`src/rtl/collision_scheduler.sv`:
```
// collision_scheduler
// Purpose : once per frame, snapshot an object table and test every unordered
//           pair (i<j) for half-open rectangle overlap through one shared
//           2-stage comparator, one pair per clock.
// Ports   : clk, resetN (async, active-low); frame_start (1-cycle request);
//           obj_valid/obj_top/obj_left/obj_width/obj_height (object table);
//           busy, done (1-cycle), collided (per object), pair_count,
//           player_hit (1-cycle, with done), overrun (sticky).
// Latency : done is high P+3 cycles after frame_start is sampled,
//           where P = NUM_OBJ*(NUM_OBJ-1)/2.
module collision_scheduler #(
  parameter  int NUM_OBJ = 8,
  localparam int P       = NUM_OBJ * (NUM_OBJ - 1) / 2,
  localparam int CW      = $clog2(P + 1)
) (
  input  logic                      clk,
  input  logic                      resetN,
  input  logic                      frame_start,
  input  logic [NUM_OBJ-1:0]        obj_valid,
  input  logic [NUM_OBJ-1:0][31:0]  obj_top,
  input  logic [NUM_OBJ-1:0][31:0]  obj_left,
  input  logic [NUM_OBJ-1:0][31:0]  obj_width,
  input  logic [NUM_OBJ-1:0][31:0]  obj_height,
  output logic                      busy,
  output logic                      done,
  output logic [NUM_OBJ-1:0]        collided,
  output logic [CW-1:0]             pair_count,
  output logic                      player_hit,
  output logic                      overrun
);

  localparam int IW = $clog2(NUM_OBJ);
  localparam logic [IW-1:0] LAST_I = IW'(NUM_OBJ - 2);
  localparam logic [IW-1:0] LAST_J = IW'(NUM_OBJ - 1);

  typedef enum logic [2:0] {IDLE, SNAPSHOT, SCAN, DRAIN, DONE} state_t;

  state_t               state_q, state_d;
  logic [IW-1:0]        i_q, i_d, j_q, j_d;
  logic                 s1_vld_q, s1_vld_d;
  logic [IW-1:0]        s1_i_q, s1_j_q;
  logic [NUM_OBJ-1:0]   acc_flags_q, acc_flags_d;
  logic [CW-1:0]        acc_count_q, acc_count_d;
  logic [NUM_OBJ-1:0]   collided_q, collided_d;
  logic [CW-1:0]        pair_count_q, pair_count_d;
  logic                 busy_q, busy_d;
  logic                 done_q, done_d;
  logic                 player_hit_q, player_hit_d;
  logic                 overrun_q, overrun_d;
  logic                 issue;
  logic                 hit;

  // Snapshot of the object table; frozen for the whole scan.
  logic [NUM_OBJ-1:0]       snap_vld_q;
  logic [NUM_OBJ-1:0][31:0] snap_top_q, snap_left_q, snap_w_q, snap_h_q;

  // Stage-1 operand registers for the pair in flight.
  logic signed [31:0] a_top_q, a_left_q, a_w_q, a_h_q;
  logic signed [31:0] b_top_q, b_left_q, b_w_q, b_h_q;
  logic               s1_ok_q;

  always_ff @(posedge clk) begin
    if (state_q == SNAPSHOT) begin
      snap_vld_q  <= obj_valid;
      snap_top_q  <= obj_top;
      snap_left_q <= obj_left;
      snap_w_q    <= obj_width;
      snap_h_q    <= obj_height;
    end
  end

  // Degenerate (non-positive size) or invalid objects are resolved here so
  // stage 2 only has to do the four edge comparisons.
  always_ff @(posedge clk) begin
    if (issue) begin
      a_top_q  <= snap_top_q[i_q];
      a_left_q <= snap_left_q[i_q];
      a_w_q    <= snap_w_q[i_q];
      a_h_q    <= snap_h_q[i_q];
      b_top_q  <= snap_top_q[j_q];
      b_left_q <= snap_left_q[j_q];
      b_w_q    <= snap_w_q[j_q];
      b_h_q    <= snap_h_q[j_q];
      s1_ok_q  <= snap_vld_q[i_q] && snap_vld_q[j_q]
               && ($signed(snap_w_q[i_q]) > 0) && ($signed(snap_h_q[i_q]) > 0)
               && ($signed(snap_w_q[j_q]) > 0) && ($signed(snap_h_q[j_q]) > 0);
    end
  end

  // Stage 2: half-open overlap; sums wrap in 32-bit two's complement.
  logic signed [31:0] a_right, a_bottom, b_right, b_bottom;
  always_comb begin
    a_right  = a_left_q + a_w_q;
    a_bottom = a_top_q  + a_h_q;
    b_right  = b_left_q + b_w_q;
    b_bottom = b_top_q  + b_h_q;
    hit = s1_vld_q && s1_ok_q
       && (a_left_q < b_right)  && (b_left_q < a_right)
       && (a_top_q  < b_bottom) && (b_top_q  < a_bottom);
  end

  always_comb begin
    state_d      = state_q;
    i_d          = i_q;
    j_d          = j_q;
    issue        = 1'b0;
    acc_flags_d  = acc_flags_q;
    acc_count_d  = acc_count_q;
    collided_d   = collided_q;
    pair_count_d = pair_count_q;
    busy_d       = busy_q;
    done_d       = 1'b0;
    player_hit_d = 1'b0;
    overrun_d    = overrun_q;

    // Any request outside IDLE (including the DONE cycle) is dropped.
    if (frame_start && (state_q != IDLE)) overrun_d = 1'b1;

    if (hit) begin
      acc_flags_d[s1_i_q] = 1'b1;
      acc_flags_d[s1_j_q] = 1'b1;
      acc_count_d         = acc_count_q + CW'(1);
    end

    unique case (state_q)
      IDLE: begin
        if (frame_start) begin
          state_d = SNAPSHOT;
          busy_d  = 1'b1;
        end
      end
      SNAPSHOT: begin
        acc_flags_d = '0;
        acc_count_d = '0;
        i_d         = '0;
        j_d         = IW'(1);
        state_d     = SCAN;
      end
      SCAN: begin
        issue = 1'b1;
        if ((i_q == LAST_I) && (j_q == LAST_J)) begin
          state_d = DRAIN;
        end else if (j_q == LAST_J) begin
          i_d = i_q + IW'(1);
          j_d = i_q + IW'(2);
        end else begin
          j_d = j_q + IW'(1);
        end
      end
      DRAIN: state_d = DONE;
      DONE: begin
        collided_d   = acc_flags_q;
        pair_count_d = acc_count_q;
        done_d       = 1'b1;
        player_hit_d = acc_flags_q[0];
        busy_d       = 1'b0;
        state_d      = IDLE;
      end
      default: state_d = IDLE;
    endcase
  end

  assign s1_vld_d = issue;

  always_ff @(posedge clk or negedge resetN) begin
    if (!resetN) begin
      state_q      <= IDLE;
      i_q          <= '0;
      j_q          <= '0;
      s1_vld_q     <= 1'b0;
      s1_i_q       <= '0;
      s1_j_q       <= '0;
      acc_flags_q  <= '0;
      acc_count_q  <= '0;
      collided_q   <= '0;
      pair_count_q <= '0;
      busy_q       <= 1'b0;
      done_q       <= 1'b0;
      player_hit_q <= 1'b0;
      overrun_q    <= 1'b0;
    end else begin
      state_q      <= state_d;
      i_q          <= i_d;
      j_q          <= j_d;
      s1_vld_q     <= s1_vld_d;
      if (issue) begin
        s1_i_q     <= i_q;
        s1_j_q     <= j_q;
      end
      acc_flags_q  <= acc_flags_d;
      acc_count_q  <= acc_count_d;
      collided_q   <= collided_d;
      pair_count_q <= pair_count_d;
      busy_q       <= busy_d;
      done_q       <= done_d;
      player_hit_q <= player_hit_d;
      overrun_q    <= overrun_d;
    end
  end

  assign busy       = busy_q;
  assign done       = done_q;
  assign collided   = collided_q;
  assign pair_count = pair_count_q;
  assign player_hit = player_hit_q;
  assign overrun    = overrun_q;

endmodule
```
`config.mk`:
```
export PLATFORM = asap7
export DESIGN_NAME = collision_scheduler
export DESIGN_NICKNAME = d
export VERILOG_FILES = /design/src/rtl/collision_scheduler.sv
export SDC_FILE = /design/constraint.sdc
export NUM_CORES = 2
export LEC_CHECK = 0
export BUFFER_PORTS_ARGS = -buffer_cell BUFx2_ASAP7_75t_R
export CAP_MARGIN = 20
export CORE_ASPECT_RATIO = 0.6
export CORE_MARGIN = 0.75
export CORE_UTILIZATION = 35
export CORNER = WC
export DETAILED_ROUTE_END_ITERATION = 8
export SKIP_CTS_REPAIR_TIMING = 1
export SYNTH_ARGS = -nofsm -noshare
export SYNTH_HDL_FRONTEND = slang
export SYNTH_SLANG_ARGS = --single-unit
```
`constraint.sdc`:
```
# times in ps, capacitances in fF
create_clock -name clk -period 1080 [get_ports clk]
set_input_delay 54 -clock clk [delete_from_list [all_inputs] [get_ports clk]]
set_output_delay 54 -clock clk [all_outputs]
set_load 5 [all_outputs]
```
==> results <==
- The tool flagged a number of max-cap violations equal to 0.
- The antenna cell count is 0.
- The residual antenna-violating net count after detailed routing is 0.
- The number of global-route vias before repair is 82100.
- The cell type group with the largest total delay on the critical path is compound AO/OA/AOI/OAI gates.
- The run finished, with violations left.
- At the later pin of the worst-skew pair, clock insertion delay measures 149 ps.
- The number of placed instances with taps included is 11000.
- The synthesized cell area is 0.00119 sq mm.
- The peak clock frequency supported by timing is 1010 MHz.
- The flop-to-flop setup slack is 86 ps.
- The power consumption is 9.63 mW.
- The tree is rooted in a BUFx16f_ASAP7_75t_R.
- Of the post-synthesis cell area, the dominant cell type holds 0.315.
- The capturing element type of the critical path is a flip-flop.
- The worst setup path is of the reg2reg kind.
- The buffering stage count on the worst path with inverters included is 0.
- Buffers placed on the I/O ports in this run total 1051.
- The synthesized netlist contains 58 unique library cells.
- The post-layout utilization of the core is 0.428.
- In the final layout, the share of cells above drive strength 1 is 0.482.
- Once layout is complete, the cells apart from fillers number 13400.
- The time the worst path needs with I/O delays and setup is 994 ps.
- The cell type of the slowest stage on the worst timing path is DFFHQNx1_ASAP7_75t_R.
- The H-tree was split into 3 levels.
- The final count of pins violating max slew is 20.
- The total half-perimeter wirelength after legalization and detailed placement is 29700 um.
- Internal power comes to 5.91 mW.
- The start point of the worst min-delay path is obj_top[104].
- A synthesized cell averages 0.120 sq um.
- The first detailed-routing pass took 6 iterations.
- After floorplanning, the core was divided into 167 placement rows.
- In this run the critical register-to-register path is captured at acc_count_q[4].
- The overall routed net length is 41000 um.
- TritonCTS built the clock tree.
- The largest net degree at the start of global routing is 101.
- For the pin with the worst max-slew slack, the measured transition is 333 ps.
- The share of total power dissipated in combinational logic is 0.589.
- CTS saw 1335 sinks.
- The via count is 106000.
- By count the netlist is led by AO21x1_ASAP7_75t_R (1417), DFFHQNx1_ASAP7_75t_R (1289), NAND2x1_ASAP7_75t_R (1119), OA211x2_ASAP7_75t_R (1094), INVx1_ASAP7_75t_R (838).
- The checks that failed: negative hold slack, max-slew violations.
- Summed over all cells, the static leakage comes to 17500 nW.
- After clock tree synthesis, the clock-pin slew on the worst setup and hold paths is 24 ps.
- Adding up every negative setup slack in the final design gives 0 ps.
- The worst slew margin relative to its limit is -0.0405.
- The vias per cell is 7.95.
- The worst-case vdd ir drop is 2.39 mV.
- The worst hold path passes through 3 cells.
- The register bit count reported by yosys is 1335.
- Setup repair after global routing left no endpoint under its margin.
- From left edge to right edge, the die measures 76.8 um.
- The total overflow left after global routing is 0.
- The final net count is 13800.
- The share of total power dissipated in sequential elements is 0.291.
- The top-level I/O count is 1052.
- The data required time at the worst endpoint is 1196 ps.
- The cell area power density is 6620 mW/mm^2.
- Data arrives at the worst endpoint at 1110 ps.
- For this block, the initial DRC count from the detailed router was 2946.
- Of all nets on the critical path, the largest fanout is 18.
- The DRC violation count after routing is 0.
- The worst-case clock skew is 18.7 ps.
- The CTS buffer count is 77.
- The final hold slack is -33.7 ps.
- The die is 46.7 um tall.
- The leading cell type by number of instances after synthesis is AO21x1_ASAP7_75t_R.
- The worst flop-to-flop path startpoint is a_left_q[0].
- The total area inside the core boundary comes to 0.00339 sq mm.
- The portion of the clock cycle consumed by the worst path in the final layout is 0.920.
- In the synthesized netlist, the number of instances is 9962.
- For this design the total switching power over the nets is 3.70 mW.
- On the worst path, the slowest cell contributes a delay of 105 ps.
- The end point of the worst hold path is snap_top_q[104].
- The maximum number of buffers from clock root to sink is 3.
- The classification of the worst-slack hold path is in2reg.
- After synthesis, the cell types taking the most area are DFFHQNx1_ASAP7_75t_R (32%), OA211x2_ASAP7_75t_R (11%), AO21x1_ASAP7_75t_R (10%).
- The most used flip-flop cell after synthesis is DFFHQNx1_ASAP7_75t_R.
- The final setup violation count is 0.
- After synthesis, the share of flip-flops with an asynchronous set or reset is 0.0345.
- The average wire per standard cell is 3.06 um.
- The overall global routing resource usage is 0.124.
- The die covers 0.00359 sq mm.
- The first global-routing pass estimated 53700 um of wire.
- The number of hold violations in the final report is 198.
- The largest area contributor in the netlist is DFFHQNx1_ASAP7_75t_R.
- Measured in cells, the most critical reg-to-reg path has a length of 16.
- The weighted congestion reported at the end of routability-driven placement is 0.613.
- The count of warnings emitted by yosys is 1.
- The sequential cell area fraction in the yosys report is 0.330.
- The area growth from synthesis to final layout is 22.1%.
- The startpoint type of the worst setup path is a flip-flop.
- The clock share of power is 0.120.
- The critical path goes through OR2x2 > FAx1 > OA211x2 > OAI21x1 > AO21x1 > OAI21x1 > XNOR2x2 > XNOR2x2 > AND5x1 > AO221x2 > AO211x2 > AO221x1 > OR3x1 > OR2x2 > OR3x1 > AND3x2.
- Of the total power, the share spent switching nets is 0.384.
- For this configuration, the core starts out at a cell density of 0.351.
-- cell usage in the layout (no fill, tap or decap), types with 116 or more instances in the layout --
cell type / n
OA21x2_ASAP7_75t_R: 131
OA211x2_ASAP7_75t_R: 1094
AND2x2_ASAP7_75t_R: 687
XOR2x2_ASAP7_75t_R: 151
NOR2x1_ASAP7_75t_R: 619
NAND2x1_ASAP7_75t_R: 1119
BUFx2_ASAP7_75t_R: 3356
OR2x2_ASAP7_75t_R: 116
INVx1_ASAP7_75t_R: 831
AND3x1_ASAP7_75t_R: 262
OR3x1_ASAP7_75t_R: 537
XNOR2x2_ASAP7_75t_R: 162
AO21x1_ASAP7_75t_R: 1417
DFFHQNx1_ASAP7_75t_R: 1289
MAJx2_ASAP7_75t_R: 118
-- power groups by stage --
stage               combinational [mW]  sequential [mW]  clock, mW
floorplan                         4.63             2.66          0
global placement                  5.15             2.82          0
detailed placement                5.19             2.83          0
CTS                               5.22             2.79       1.17
global route                      5.91             2.83       1.20
finish                            5.67             2.80       1.16
-- routing by layer --
metal,up-vias,track usage,part of all wire,wire [um]
M3,7883,0.246,0.48,19600
M1,39500,-,-,-
M7,-,0,0.00046,19
M6,6,0,0.00051,21
M5,26,0.0210,0.033,1350
M2,57800,0.294,0.37,15100
M4,1221,0.0422,0.12,4840
-- cell type report --
cell class / instances / area, sq um
Clock buffer: 109 / 41.8
Multi-Input combinational cell: 6993 / 702
Sequential cell: 1335 / 393
Inverter: 838 / 36.9
Clock inverter: 29 / 5.35
Tap cell: 587 / 17.1
Fill cell: 15800 / 1940
Timing Repair Buffer: 3447 / 255
Tie cell: 46 / 2.01
-- tightest hold or removal path, cell delays in order --
cell and delay, ps:
BUFx2_ASAP7_75t_R 23, AND2x2_ASAP7_75t_R 29, AO21x1_ASAP7_75t_R 26
-- logic make-up after synthesis --
family | synth area share
AOI/OAI and AO/OA | 0.271
other | 0.0000367
adders and majority gates | 0.0133
buffers and inverters | 0.0805
xor gates and xnor gates | 0.0430
and+or+nand+nor | 0.262
DFF | 0.330
-- metrics by stage --
step,area (sq um),worst slack (ps)
after floorplan,1190,156
after global placement,1240,96.2
after detailed placement,1240,93.8
after CTS,1290,87.1
after global routing,1450,55.9
final,1450,85.9
-- how the worst max path moves through the flow --
stage,cells after the start,slack (ps),startpoint,to
finish,16,86,a_left_q[0],acc_count_q[4]
global route,16,56,a_left_q[0],acc_count_q[4]
CTS,16,87,a_left_q[0],acc_count_q[4]
detailed placement,15,94,a_left_q[1],acc_count_q[4]
global placement,15,96,a_left_q[1],acc_count_q[4]
floorplan,17,156,a_left_q[1],acc_count_q[4]
-- flip-flops by register name, summed over array words and instances (netlist names), 8 cells and up --
register / cells
a_h_q: 32
b_top_q: 32
acc_flags_q: 8
snap_w_q: 256
b_h_q: 32
snap_h_q: 256
snap_left_q: 256
collided: 8
a_top_q: 32
a_w_q: 32
b_w_q: 32
a_left_q: 32
b_left_q: 32
snap_vld_q: 8
snap_top_q: 256
(Power assumes the default switching activity.)
